## config.mk

```make
export PLATFORM = ihp-sg13g2
export DESIGN_NAME = hazard_ctrl_flat
export DESIGN_NICKNAME = d
export VERILOG_FILES = /design/src/rtl/hazard_ctrl_if.sv /design/src/rtl/hazard_ctrl.sv /design/src/flat_wrapper.sv
export SDC_FILE = /design/constraint.sdc
export NUM_CORES = 1
export LEC_CHECK = 0
export ABC_AREA = 1
export BUFFER_PORTS_ARGS = -buffer_cell sg13g2_buf_2
export CAP_MARGIN = 20
export CELL_PAD_IN_SITES_DETAIL_PLACEMENT = 1
export CELL_PAD_IN_SITES_GLOBAL_PLACEMENT = 1
export CORE_MARGIN = 20
export CORE_UTILIZATION = 25
export CTS_BUF_LIST = sg13g2_buf_16
export DETAILED_ROUTE_END_ITERATION = 16
export PLACE_DENSITY_LB_ADDON = 0.1
export SLEW_MARGIN = 0
export SYNTH_ARGS = -nofsm -noshare
export SYNTH_HDL_FRONTEND = slang
export SYNTH_SLANG_ARGS = --single-unit
export TNS_END_PERCENT = 20
```

## constraint.sdc

```tcl
create_clock -name clk -period 0.9 [get_ports clk]
set_input_delay 0.18 -clock clk [delete_from_list [all_inputs] [get_ports clk]]
set_output_delay 0.18 -clock clk [all_outputs]
set_load 0.02 [all_outputs]
```

## src/rtl/hazard_ctrl_if.sv

```systemverilog
// Hazard-control bundle between the pipeline (master) and hazard_ctrl (slave).
// Carries the IF/ID and ID/EX hazard fields plus the stall/flush controls and perf counters.
interface hazard_ctrl_if #(
  parameter int unsigned CNT_W = 16
);
  logic [4:0]       idRs;
  logic [4:0]       idRt;
  logic             idUsesRt;
  logic             exMemRead;
  logic [4:0]       exRt;
  logic             branchTaken;
  logic             mcBusy;
  logic             hazardOutIFID;
  logic             flush;
  logic             pcWrite;
  logic             idExBubble;
  logic [CNT_W-1:0] stallCount;
  logic [CNT_W-1:0] flushCount;

  modport master (
    output idRs, idRt, idUsesRt, exMemRead, exRt, branchTaken, mcBusy,
    input  hazardOutIFID, flush, pcWrite, idExBubble, stallCount, flushCount
  );

  modport slave (
    input  idRs, idRt, idUsesRt, exMemRead, exRt, branchTaken, mcBusy,
    output hazardOutIFID, flush, pcWrite, idExBubble, stallCount, flushCount
  );
endinterface

```

## src/rtl/hazard_ctrl.sv

```systemverilog
// Stall/flush control for the 5-stage pipeline: load-use, branch flush and SAD-busy hold.
// Performance counters exist only when HAZARD_PERF_CNT_EN is defined; otherwise they read 0.
module hazard_ctrl #(
  parameter int unsigned FLUSH_CYCLES = 1,
  parameter int unsigned CNT_W        = 16
) (
  input logic          clk,
  input logic          rst_n,
  hazard_ctrl_if.slave hz
);

  localparam logic [1:0] StRun     = 2'd0;
  localparam logic [1:0] StLuStall = 2'd1;
  localparam logic [1:0] StFlush   = 2'd2;
  localparam logic [1:0] StMcWait  = 2'd3;

  localparam logic [1:0] FlushReload = 2'(FLUSH_CYCLES - 1);

  logic [1:0] state_q, state_d;
  logic [1:0] fcnt_q, fcnt_d;
  logic       load_use;
  logic       hazard_out, flush_out, pc_write, id_ex_bubble;

  assign load_use = hz.exMemRead && (hz.exRt != 5'd0) &&
                    ((hz.exRt == hz.idRs) || (hz.idUsesRt && (hz.exRt == hz.idRt)));

  always_comb begin
    state_d      = state_q;
    fcnt_d       = fcnt_q;
    hazard_out   = 1'b0;
    flush_out    = 1'b0;
    pc_write     = 1'b1;
    id_ex_bubble = 1'b0;

    // A taken branch wins in every state and restarts the flush sequence.
    if (hz.branchTaken) begin
      flush_out    = 1'b1;
      id_ex_bubble = 1'b1;
      fcnt_d       = FlushReload;
      state_d      = (FLUSH_CYCLES > 1) ? StFlush : StRun;
    end else begin
      unique case (state_q)
        StRun: begin
          if (hz.mcBusy) begin
            hazard_out = 1'b1;
            pc_write   = 1'b0;
            state_d    = StMcWait;
          end else if (load_use) begin
            hazard_out   = 1'b1;
            pc_write     = 1'b0;
            id_ex_bubble = 1'b1;
            state_d      = StLuStall;
          end
        end
        StLuStall: state_d = StRun;
        StFlush: begin
          flush_out    = 1'b1;
          id_ex_bubble = 1'b1;
          fcnt_d       = fcnt_q - 2'd1;
          if (fcnt_q <= 2'd1) state_d = StRun;
        end
        StMcWait: begin
          if (hz.mcBusy) begin
            hazard_out = 1'b1;
            pc_write   = 1'b0;
          end else begin
            state_d = StRun;
          end
        end
        default: state_d = StRun;
      endcase
    end
  end

  always_ff @(posedge clk or negedge rst_n) begin
    if (!rst_n) begin
      state_q <= StRun;
      fcnt_q  <= 2'd0;
    end else begin
      state_q <= state_d;
      fcnt_q  <= fcnt_d;
    end
  end

  assign hz.hazardOutIFID = hazard_out;
  assign hz.flush         = flush_out;
  assign hz.pcWrite       = pc_write;
  assign hz.idExBubble    = id_ex_bubble;

`ifdef HAZARD_PERF_CNT_EN
  logic [CNT_W-1:0] stall_cnt_q, stall_cnt_d;
  logic [CNT_W-1:0] flush_cnt_q, flush_cnt_d;

  // Saturating counters: hold at all-ones instead of wrapping.
  always_comb begin
    stall_cnt_d = stall_cnt_q;
    flush_cnt_d = flush_cnt_q;
    if (hazard_out && (stall_cnt_q != '1)) stall_cnt_d = stall_cnt_q + 1'b1;
    if (hz.branchTaken && (flush_cnt_q != '1)) flush_cnt_d = flush_cnt_q + 1'b1;
  end

  always_ff @(posedge clk or negedge rst_n) begin
    if (!rst_n) begin
      stall_cnt_q <= '0;
      flush_cnt_q <= '0;
    end else begin
      stall_cnt_q <= stall_cnt_d;
      flush_cnt_q <= flush_cnt_d;
    end
  end

  assign hz.stallCount = stall_cnt_q;
  assign hz.flushCount = flush_cnt_q;
`else
  assign hz.stallCount = '0;
  assign hz.flushCount = '0;
`endif

endmodule

```

## src/flat_wrapper.sv

```systemverilog
// flat-port wrapper written by rule: the top's interface ports become plain ports
module hazard_ctrl_flat 
#(
  parameter int unsigned FLUSH_CYCLES = 1,
  parameter int unsigned CNT_W        = 16
)
  (clk, rst_n, hz_idRs, hz_idRt, hz_idUsesRt, hz_exMemRead, hz_exRt, hz_branchTaken, hz_mcBusy, hz_hazardOutIFID, hz_flush, hz_pcWrite, hz_idExBubble, hz_stallCount, hz_flushCount);
  hazard_ctrl_if #(.CNT_W(CNT_W)) hz_i ();
  input logic clk;
  input logic rst_n;
  input wire logic [$bits(hz_i.idRs)-1:0] hz_idRs;
  input wire logic [$bits(hz_i.idRt)-1:0] hz_idRt;
  input wire logic [$bits(hz_i.idUsesRt)-1:0] hz_idUsesRt;
  input wire logic [$bits(hz_i.exMemRead)-1:0] hz_exMemRead;
  input wire logic [$bits(hz_i.exRt)-1:0] hz_exRt;
  input wire logic [$bits(hz_i.branchTaken)-1:0] hz_branchTaken;
  input wire logic [$bits(hz_i.mcBusy)-1:0] hz_mcBusy;
  output wire logic [$bits(hz_i.hazardOutIFID)-1:0] hz_hazardOutIFID;
  output wire logic [$bits(hz_i.flush)-1:0] hz_flush;
  output wire logic [$bits(hz_i.pcWrite)-1:0] hz_pcWrite;
  output wire logic [$bits(hz_i.idExBubble)-1:0] hz_idExBubble;
  output wire logic [$bits(hz_i.stallCount)-1:0] hz_stallCount;
  output wire logic [$bits(hz_i.flushCount)-1:0] hz_flushCount;
  assign hz_i.idRs = hz_idRs;
  assign hz_i.idRt = hz_idRt;
  assign hz_i.idUsesRt = hz_idUsesRt;
  assign hz_i.exMemRead = hz_exMemRead;
  assign hz_i.exRt = hz_exRt;
  assign hz_i.branchTaken = hz_branchTaken;
  assign hz_i.mcBusy = hz_mcBusy;
  assign hz_hazardOutIFID = hz_i.hazardOutIFID;
  assign hz_flush = hz_i.flush;
  assign hz_pcWrite = hz_i.pcWrite;
  assign hz_idExBubble = hz_i.idExBubble;
  assign hz_stallCount = hz_i.stallCount;
  assign hz_flushCount = hz_i.flushCount;
  hazard_ctrl #(.FLUSH_CYCLES(FLUSH_CYCLES), .CNT_W(CNT_W)) u_core (.clk(clk), .rst_n(rst_n), .hz(hz_i));
endmodule
```

* Yosys cells after proc, flatten, opt, wreduce, memory -nomap -nowiden *
Index checks and enable logic that the tools add are counted.
Widths: inputs -> output; s select.

word-level totals
  bits of input ports = 21
  register bits = 4
  logic and storage cells = 43
  output and inout bits = 36

cells by class
  magnitude comparators = 1
  add/sub/neg operators = 1
  mux-type cells = 23
  eq/ne operators = 8
  reductions and logical operators = 8

operators with widths
  cell                 count
  $mux 2               7
  $mux 1               12
  $eq 5x5->1           2
  $pmux 2 s4           1
  $pmux 1 s2           3
  $reduce_bool 5->1    1
  $eq 2x2->1 const B   2
  $ne 4x3->1 const B   1
  $logic_and 1x1->1    3
  $ne 3x2->1 const B   1
  $ne 3x3->1 const B   1
  $reduce_and 3->1     1
  $eq 2x1->1 const B   1
  $le 2x1->1 const B   1
  $logic_not 2->1      1
  $reduce_bool 2->1    1
  $sub 2x1->2 const B  1
  $logic_or 1x1->1     1

* Logic depth before layout (Yosys ltp) *
Gate-level depths: netlist of run 1.

  depth after elaboration = 8
  gate-level depth with buffers = 9
  gate-level depth less buffers = 9

* Worst setup path after synthesis of run 1 *
OpenSTA, ideal clock, no wires.

  path type = in2out
  start = input hz_exRt[3]
  end = output hz_hazardOutIFID
  data arrival time = 693 ps
  path buffers = 0
  setup slack = 27 ps
  data required time = 720 ps
  cell stages on the path = 7
  cells stage by stage = xnor2_1 > nand2_1 > nor2b_1 > nand2_1 > nand2_2 > nand2_2 > a21oi_1

between the ends
  longest elaborated chain between the ends = 8
  elaborated cells between the ends (all ways) = 11
  classes of those cells = eq/ne: 2; mux: 4; reduce/logical: 5

ends and longest elaborated chain
  element              RTL line            source
  from (decl)          flat_wrapper.sv:15  input wire logic [$bits(hz_i.exRt)-1:0] hz_exRt;
  $eq 5x5->1           hazard_ctrl.sv:25   ((hz.exRt == hz.idRs) || (hz.idUsesRt && (hz.exRt == hz.idRt)));
  $logic_and 1x1->1    hazard_ctrl.sv:25
  $logic_or 1x1->1     hazard_ctrl.sv:25
  $logic_and 1x1->1 *  hazard_ctrl.sv:24   assign load_use = hz.exMemRead && (hz.exRt != 5'd0) &&
  $mux 1 *             hazard_ctrl.sv:48   end else if (load_use) begin
  $mux 1 *             hazard_ctrl.sv:44   if (hz.mcBusy) begin
  $pmux 1 s2 *         hazard_ctrl.sv:42   unique case (state_q)
  $mux 1 *             hazard_ctrl.sv:36   if (hz.branchTaken) begin
  to (decl)            flat_wrapper.sv:18  output wire logic [$bits(hz_i.hazardOutIFID)-1:0] hz_hazardOutIFID;

Mark *: on every way between the ends. The rest lies on a longest branch, timed or not.

* Worst setup path after layout of run 1 *
  start = register u_core.state_q[0]
  end = output hz_pcWrite

between the ends
  longest elaborated chain between the ends = 3
  elaborated cells between the ends (all ways) = 4
  classes of those cells = eq/ne: 1; mux: 2; reduce/logical: 1

ends and longest elaborated chain
  element                                               RTL line            source
  from (decl)                                           hazard_ctrl.sv:19   logic [1:0] state_q, state_d;
  from (signal assigned)                                hazard_ctrl.sv:77   state_q <= StRun;
  from (signal assigned)                                hazard_ctrl.sv:80   state_q <= state_d;
  $eq 2x2->1 / $logic_not 2->1 (equally long branches)  hazard_ctrl.sv:42
  $pmux 1 s2 *                                          hazard_ctrl.sv:42
  $mux 1 *                                              hazard_ctrl.sv:36
  to (decl)                                             flat_wrapper.sv:20  output wire logic [$bits(hz_i.pcWrite)-1:0] hz_pcWrite;

Marks and branches as above.

==> impl_metrics.yaml, run 1 <==
floorplanning:
  row_count: 15
  fp.coreArea_sq_um: 3510
  design.portCount: 57
  die_h_um: 102
  nWellTaps: 0
  die_area_sq_um: 10400
  start_util_pct: 27.5
  die_w_um: 102
critical_path:
  critPathLaunch: "u_core.state_q[0]"
  timing.critical_path.fanout_max: 5
  cp-end-kind: "output port"
  worstSetupPathType: "reg -> out"
  reg2reg_setup_slack_ps: 130
  timing.critical_path.cells: "nand2_1 -> nor3_1 -> nor2_1 -> nand2b_2 -> buf_8"
  worst-endpoint-required_ps: 720
  critical_path_at_ps: 840
  startpoint_class: "flop"
  cp_slowest_cell: "sg13g2_dfrbpq_1"
  critical_register_to_register_path_startpoint: "u_core.state_q[1]"
  cpPeakStageDelay_ps: 220
placed_design:
  preCtsSetupSlack_ps: -131
  dpl.hpwl_mm: 2.53
  io_buffers: 24
  finalWeightedCongestion: 0.542
  place_area_sq_um: 1230
layout:
  postLayoutCellArea_sq_um: 1530
  finalNetCount: 155
  fraction_of_layout_instances_using_a_drive_strength_above_1_pct: 28.8
  filler_cell_count: 279
  areaGrowthSynthToFinish_pct: 58.3
  antenna_cells_inserted: 0
clocking:
  clock_sink_count: 4
  cts_max_path_buffers: 2
  cts-root-buf: "sg13g2_buf_16"
  insertion_delay_ps: 120
  cts.clk_slew.worst_paths_ps: 20
  cts_tree: "built"
  htree_num_levels: 1
  numCtsBuffers: 3
  cts-hold-fix-buffers: 0
global_route:
  first_global_vias: 627
  antenna_found_initial: 0
  globalRoute.totalOverflow: 0
  gr-usage-all-layers_pct: 3.95
  grt_max_degree: 6
  global_route_wire_length_before_repair_mm: 4.33
synthesis:
  synth.distinct_cells: 19
  synth_seq_cells: 4
  synth.area.top_cells: "sg13g2_buf_1 24%, sg13g2_dfrbpq_1 20%, sg13g2_nand2_1 9.0%, sg13g2_nor2_1 6.0%, sg13g2_xor2_1 6.0%"
  synth.avg_cell_area_sq_um: 9.95
  synthesized_netlist_cell_count: 97
  synth_largest_type_area_fraction_pct: 24.1
  synth_top_area_cell: "sg13g2_buf_1"
  synthesis.yosys.warnings: 1
  syn_area_sq_um: 965
  synthTopCellsByCount: "32 x sg13g2_buf_1, 12 x sg13g2_nand2_1, 8 x sg13g2_inv_1, 8 x sg13g2_nor2_1, 5 x sg13g2_nor3_1"
  synth_most_common_cell: "sg13g2_buf_1"
  ys_dominant_reg_cell: "sg13g2_dfrbpq_1"
  yosysSeqAreaShare_pct: 20.3
job:
  drv.max_cap_violation_count: 0
status:
  run_status: "finished with violations"
  failing_checks: "negative setup slack"
worst_hold_path:
  hold_path_class: "in -> async"
timing:
  drv_fanout: 0
  max_slew.worst_pin.slew_ps: 137
  finalHoldViolations: 0
  layout_min_cycle_time_ps: 1020
  maximum_clock_frequency_ghz: 0.976
  timing.slew.headroom_pct: 94.6
  setup_repair_after_global_routing_missed_its_margin: "true"
  post-route-period-util_pct: 114
  report.final.setup_viol: 3
  final_worst_clock_skew_ps: 0.0872
  fin_ws_ps: -125
  final.hold.worst_slack_ps: 257
  timing.final.max_slew_violations: 0
power:
  p_leak_nw: 121
  powerDensity_nw_per_um2: 703
  vdd.ir_drop.worst_mv: 7.60
detailed_routing:
  detail_route.wl_per_cell_um: 22.2
  initialDrtViolationCount: 21
  detail_route.wirelength.metal2_mm: 1.44
  wl_metal3_mm: 1.49
  drtAntennaViolNets: 0
  drc_errors: 0
  dr.pass1.iters: 4
  routed-via-count: 538
  detail_route.vias_per_cell: 4.08
  metal4RoutedLength_um: 0
  finalWirelength_mm: 2.93
==> metal layers <==
layer | global-route usage [%] | vias to the layer above | part of all wire, %
Metal4 | 0 | 0 | 0
Metal1 | - | 308 | -
Metal2 | 9.34 | 230 | 49
Metal3 | 6.77 | 0 | 51
Metal5 | 0 | - | 0
==> report_power, final <==
part           internal (mW)  switching (mW)
logic                  0.100           0.132
registers              0.263         0.00887
clock network          0.483          0.0881
==> state kept, by name, summed over array words and instances (netlist names) <==
register        flops
u_core.fcnt_q       2
u_core.state_q      2
==> per-stage QoR <==
step | power (mW) | TNS (ps) | cells | util (%)
finish | 1.07 | -302 | 132 | 43.5
global route | 1.11 | -605 | 132 | 43.5
CTS | 1.06 | -331 | 131 | 42.3
detailed placement | 0.464 | -398 | 128 | 35.1
global placement | 0.463 | -483 | 128 | 35.1
floorplan | 0.421 | 0 | 128 | -
==> logic make-up (layout without fill, tap and decap cells) <==
logic type             count (synthesis)  count (layout)  share of synthesized area [%]
XOR/XNOR                               7               7                           10.5
other                                  1              32                          0.752
buffers and inverters                 42              46                           30.1
AO/OA/AOI/OAI                          7               7                           6.95
flip-flops                             4               4                           20.3
AND/OR/NAND/NOR                       36              36                           31.4
==> cell type report <==
| cell class | instances | area (sq um) | share of cell area (%) |
|---|---|---|---|
| Clock buffer | 3 | 136 | 8.91 |
| Inverter | 10 | 58.1 | 3.80 |
| Multi-Input combinational cell | 50 | 492 | 32.2 |
| Sequential cell | 4 | 196 | 12.8 |
| Tie cell | 32 | 232 | 15.2 |
| Timing Repair Buffer | 33 | 414 | 27.1 |
==> final timing paths <==
| kind | cells past startpoint | to |
|---|---|---|
| worst max-delay path | 5 | hz_pcWrite |
| worst min-delay path | 1 | u_core.state_q[0] |
| worst max register to register | 6 | u_core.fcnt_q[0] |
| worst min register to register | 1 | u_core.fcnt_q[1] |
| max in group asynchronous | 1 | u_core.fcnt_q[1] |
| min in group clk | 1 | u_core.fcnt_q[1] |
==> placed cells by master, fill, tap and decap left out, drive strengths merged <==
cell     n
buf     36
tielo   32
nand2   15
inv     10
nor2     8
nor3     5
xor2     4
dfrbpq   4
a21oi    4
xnor2    3
nor2b    3
nand3    2
o21ai    2
nand2b   2
nor4     1
a21o     1
==> critical path, delay by kind of cell, from the launching register on <==
| kind | cells | cell delay (ps) |
|---|---|---|
| buffers and inverters | 1 | 90 |
| and+or+nand+nor | 4 | 430 |
| DFF | 1 | 220 |
==> repair_timing <==
action | CTS | global route
hold endpoints to repair | 0 | 0
setup endpoints to repair | 3 | 5
pin swaps | 6 | 6
setup buffers | 0 | 1
gates resized for setup | 8 | 5
Power figures use the tool's default switching activity.
==> run 2: changes to the inputs <==
- CORE_MARGIN: 20 -> unset
- CTS_CLUSTER_SIZE: unset -> 4
==> impl_metrics.yaml, run 2 (synthesized netlist as in run 1, its figures left out) <==
clocking:
  numCtsBuffers: 3
  cts_tree: "built"
  cts-root-buf: "sg13g2_buf_16"
  cts_max_path_buffers: 2
  cts.clk_slew.worst_paths_ps: 20
  insertion_delay_ps: 120
  htree_num_levels: 1
  clock_sink_count: 4
critical_path:
  worst-endpoint-required_ps: 720
  cp-end-kind: "output port"
  critical_path_at_ps: 830
  reg2reg_setup_slack_ps: 120
  timing.critical_path.fanout_max: 3
  startpoint_class: "input port"
  worstSetupPathType: "in -> out"
detailed_routing:
  detail_route.vias_per_cell: 4.09
  detail_route.wl_per_cell_um: 21.3
  dr.pass1.iters: 2
  initialDrtViolationCount: 17
  drtAntennaViolNets: 0
  finalWirelength_mm: 2.85
  routed-via-count: 548
  drc_errors: 0
status:
  failing_checks: "negative setup slack"
  run_status: "finished with violations"
global_route:
  global_route_wire_length_before_repair_mm: 4.24
  grt_util_metal4_pct: 0
  antenna_found_initial: 0
  gr-usage-metal3_pct: 6.36
  grt_busiest_layer: "Metal2"
  first_global_vias: 644
  grt_max_degree: 6
  grt.metal2_usage_pct: 12.1
  gr-usage-all-layers_pct: 4.41
  globalRoute.totalOverflow: 0
timing:
  timing.final.max_slew_violations: 0
  layout_min_cycle_time_ps: 1010
  setup_repair_after_global_routing_missed_its_margin: "true"
  drv_fanout: 0
  maximum_clock_frequency_ghz: 0.994
  post-route-period-util_pct: 112
  finalHoldViolations: 0
  fin_ws_ps: -106
  max_slew.worst_pin.slew_ps: 165
  final.hold.worst_slack_ps: 256
  report.final.setup_viol: 4
  timing.slew.headroom_pct: 93.4
  final_worst_clock_skew_ps: 0.498
layout:
  fraction_of_layout_instances_using_a_drive_strength_above_1_pct: 37.3
  layout.area.seq_sq_um: 196
  filler_cell_count: 289
  largest_registers: "u_core.fcnt_q x2, u_core.state_q x2"
  finalNetCount: 157
  areaGrowthSynthToFinish_pct: 71.6
  final_cell_mix: "32 x sg13g2_tielo, 15 x sg13g2_buf_2, 10 x sg13g2_buf_1"
  antenna_cells_inserted: 0
  multi_input_comb_area_sq_um: 530
  layout_commonest_cell: "sg13g2_tielo"
floorplanning:
  fp.coreArea_sq_um: 3720
  die_h_um: 97.1
  die_area_sq_um: 9440
  row_count: 16
  design.portCount: 57
  nWellTaps: 0
  start_util_pct: 26.0
  die_w_um: 97.1
power:
  pwr-share-clk_pct: 52.1
  fin_total_pwr_mw: 1.10
  internal_power_mw: 0.864
  logic_gate_share_of_total_power_pct: 23.3
  powerDensity_nw_per_um2: 666
  netSwitchingFraction_pct: 21.6
  p_leak_nw: 127
  p_seq_share_pct: 24.6
  vdd.ir_drop.worst_mv: 3.89
  total_switching_power_mw: 0.239
job:
  drv.max_cap_violation_count: 0
placed_design:
  dpl.hpwl_mm: 2.38
  preCtsSetupSlack_ps: -127
  io_buffers: 24
  finalWeightedCongestion: 0.537
worst_hold_path:
  hold_path_class: "in -> async"
[run 2: worst paths after layout]
check                           cells past startpoint           endpoint               from
min in group clk                                    1   u_core.fcnt_q[1]   u_core.fcnt_q[1]
worst max-delay path                                9         hz_pcWrite         hz_idRt[0]
worst min-delay path                                1   u_core.fcnt_q[1]              rst_n
worst min register to register                      1   u_core.fcnt_q[1]   u_core.fcnt_q[1]
worst max register to register                      6   u_core.fcnt_q[0]  u_core.state_q[1]
max in group asynchronous                           1  u_core.state_q[1]              rst_n
[run 2: power groups by stage]
stage	registers, mW	clock network [mW]	logic, mW
floorplan	0.270	0	0.151
global placement	0.272	0	0.190
detailed placement	0.272	0	0.192
CTS	0.271	0.578	0.220
finish	0.271	0.575	0.257
global route	0.273	0.591	0.281
[run 2: area by class of cell]
cell class / count / area share [%]
Inverter: 10 / 3.72
Sequential cell: 4 / 11.8
Clock buffer: 3 / 8.21
Multi-Input combinational cell: 50 / 32.0
Tie cell: 32 / 14.0
Timing Repair Buffer: 35 / 30.2
[run 2: routing by layer]
| layer | up-vias | wire [um] |
|---|---|---|
| Metal2 | 231 | 1650 |
| Metal5 | - | 0 |
| Metal4 | 0 | 6 |
| Metal3 | 6 | 1190 |
| Metal1 | 311 | - |
[run 2: stage by stage]
stage                     instance area (sq um)  cells  TNS, ps  util (%)
final                                      1660    134     -359      44.6
after global routing                       1660    134     -713      44.6
after CTS                                  1510    134     -427      40.6
after detailed placement                   1230    128     -381      33.2
after global placement                     1230    128     -433      33.2
after floorplan                            1190    128        0         -
[run 2: worst max-delay path, cell delays in order]
cell	delay [ps]
sg13g2_buf_16	60
sg13g2_xor2_1	110
sg13g2_nor2_2	70
sg13g2_nand3_1	100
sg13g2_nand2_2	50
sg13g2_nand2_2	70
sg13g2_nand2_2	40
sg13g2_nand2b_2	60
sg13g2_buf_8	90
[run 2: what timing repair did]
action / in CTS / in global routing
pin swaps: 7 / 9
hold buffers: 0 / 0
setup buffers: 3 / 0
setup endpoints to repair: 3 / 5
resized for setup: 9 / 21
==> run 3: changes to the inputs <==
- RECOVER_POWER: unset -> 100
==> impl_metrics.yaml, run 3 (synthesized netlist as in run 1, its figures left out) <==
layout:
  postLayoutCellArea_sq_um: 1650
  areaGrowthSynthToFinish_pct: 71.4
  final_cell_mix: "32 x sg13g2_tielo, 14 x sg13g2_buf_2, 11 x sg13g2_buf_1"
  fraction_of_layout_instances_using_a_drive_strength_above_1_pct: 36.6
  largest_registers: "u_core.fcnt_q x2, u_core.state_q x2"
  antenna_cells_inserted: 0
  layout_commonest_cell: "sg13g2_tielo"
  finalNetCount: 157
  final_instance_count_excl_fillers: 134
detailed_routing:
  initialDrtViolationCount: 17
  route.top_layer_used: "Metal4"
  detail_route.wl_per_cell_um: 21.3
  drc_errors: 0
  routed-via-count: 548
  drtAntennaViolNets: 0
  dr.pass1.iters: 2
  detail_route.wirelength.metal2_mm: 1.65
  metal4RoutedLength_um: 6
  detail_route.vias_per_cell: 4.09
  finalWirelength_mm: 2.85
  wl_metal3_mm: 1.20
worst_hold_path:
  hold_path_class: "reg -> reg"
clocking:
  insertion_delay_ps: 120
  cts.clk_slew.worst_paths_ps: 20
  cts-root-buf: "sg13g2_buf_16"
  cts_max_path_buffers: 2
  cts_tree: "built"
  clock_sink_count: 4
  htree_num_levels: 1
  numCtsBuffers: 3
global_route:
  gr-usage-all-layers_pct: 4.41
  antenna_found_initial: 0
  globalRoute.totalOverflow: 0
  first_global_vias: 644
  grt_max_degree: 6
  global_route_wire_length_before_repair_mm: 4.24
floorplanning:
  nWellTaps: 0
  die_area_sq_um: 9440
  start_util_pct: 26.0
  die_w_um: 97.1
  row_count: 16
  design.portCount: 57
  die_h_um: 97.1
  fp.coreArea_sq_um: 3720
timing:
  final_worst_clock_skew_ps: 0.514
  finalHoldViolations: 0
  fin_ws_ps: -106
  drv_fanout: 0
  maximum_clock_frequency_ghz: 0.994
  timing.slew.headroom_pct: 93.4
  layout_min_cycle_time_ps: 1010
  post-route-period-util_pct: 112
  setup_repair_after_global_routing_missed_its_margin: "true"
  report.final.setup_viol: 4
  timing.final.max_slew_violations: 0
  max_slew.worst_pin.slew_ps: 165
  fin_setup_tns_ps: -359
critical_path:
  worstSetupPathType: "in -> out"
  cp_slowest_cell: "sg13g2_xor2_1"
  startpoint_class: "input port"
  cpPeakStageDelay_ps: 110
  timing.critical_path.fanout_max: 3
  timing.critical_path.cells: "buf_16 -> xor2_1 -> nor2_2 -> nand3_1 -> nand2_2 -> nand2_2 -> nand2_2 -> nand2b_2 -> buf_8"
  cp_common_cell: "sg13g2_nand2_2"
  worst-endpoint-required_ps: 720
  cp-end-kind: "output port"
  critical_path_at_ps: 830
status:
  failing_checks: "negative setup slack"
  run_status: "finished with violations"
power:
  p_leak_nw: 127
  vdd.ir_drop.worst_mv: 3.89
  fin_total_pwr_mw: 1.10
  powerDensity_nw_per_um2: 666
placed_design:
  finalWeightedCongestion: 0.537
  dpl.hpwl_mm: 2.38
  io_buffers: 24
  dp_cell_count: 128
  place_area_sq_um: 1230
job:
  drv.max_cap_violation_count: 0
run 3: layout make-up:
class | count | area, sq um
inverter | 10 | 61.7
multi-input combinational | 50 | 530
sequential | 4 | 196
fill | 290 | 2060
tie | 32 | 232
timing repair buffer | 35 | 499
clock buffer | 3 | 136
run 3: what timing repair did:
| action | CTS | global route |
|---|---|---|
| setup buffers | 3 | 0 |
| pin swaps | 7 | 9 |
| resized for setup | 9 | 21 |
| hold buffers | 0 | 0 |
| endpoints found under the setup margin | 3 | 5 |
| endpoints found under the hold margin | 0 | 0 |
run 3: metrics by stage:
stage	hold slack, ps	util, %	worst slack (ps)
6_report	286	44.5	-106
4_1_cts	252	40.6	-124
5_1_grt	304	44.5	-188
3_5_place_dp	281	33.2	-127
2_1_floorplan	258	-	27.4
3_3_place_gp	284	33.2	-139
run 3: final timing paths:
kind	from	endpoint	slack, ps	cells after the start
max	hz_idRt[0]	hz_pcWrite	-110	9
min	u_core.fcnt_q[1]	u_core.fcnt_q[1]	290	1
max reg2reg	u_core.state_q[1]	u_core.fcnt_q[0]	120	6
min reg2reg	u_core.fcnt_q[1]	u_core.fcnt_q[1]	290	1
max in group asynchronous	rst_n	u_core.state_q[1]	580	1
min in group asynchronous	rst_n	u_core.fcnt_q[1]	300	1
run 3: critical path, delay by kind of cell:
family,cells,cell delay (ps)
XOR/XNOR,1,110
buffers and inverters,2,150
AND/OR/NAND/NOR,6,390
run 3: routing by layer:
| layer | global-route usage, % | up-vias |
|---|---|---|
| Metal1 | - | 311 |
| Metal2 | 12.1 | 231 |
| Metal3 | 6.36 | 6 |
| Metal4 | 0 | 0 |
| Metal5 | 0 | - |
run 3: power breakdown:
| group | internal [mW] | switching (mW) |
|---|---|---|
| Combinational | 0.118 | 0.138 |
| Clock | 0.483 | 0.0921 |
| Sequential | 0.262 | 0.00855 |
| Total | 0.863 | 0.239 |
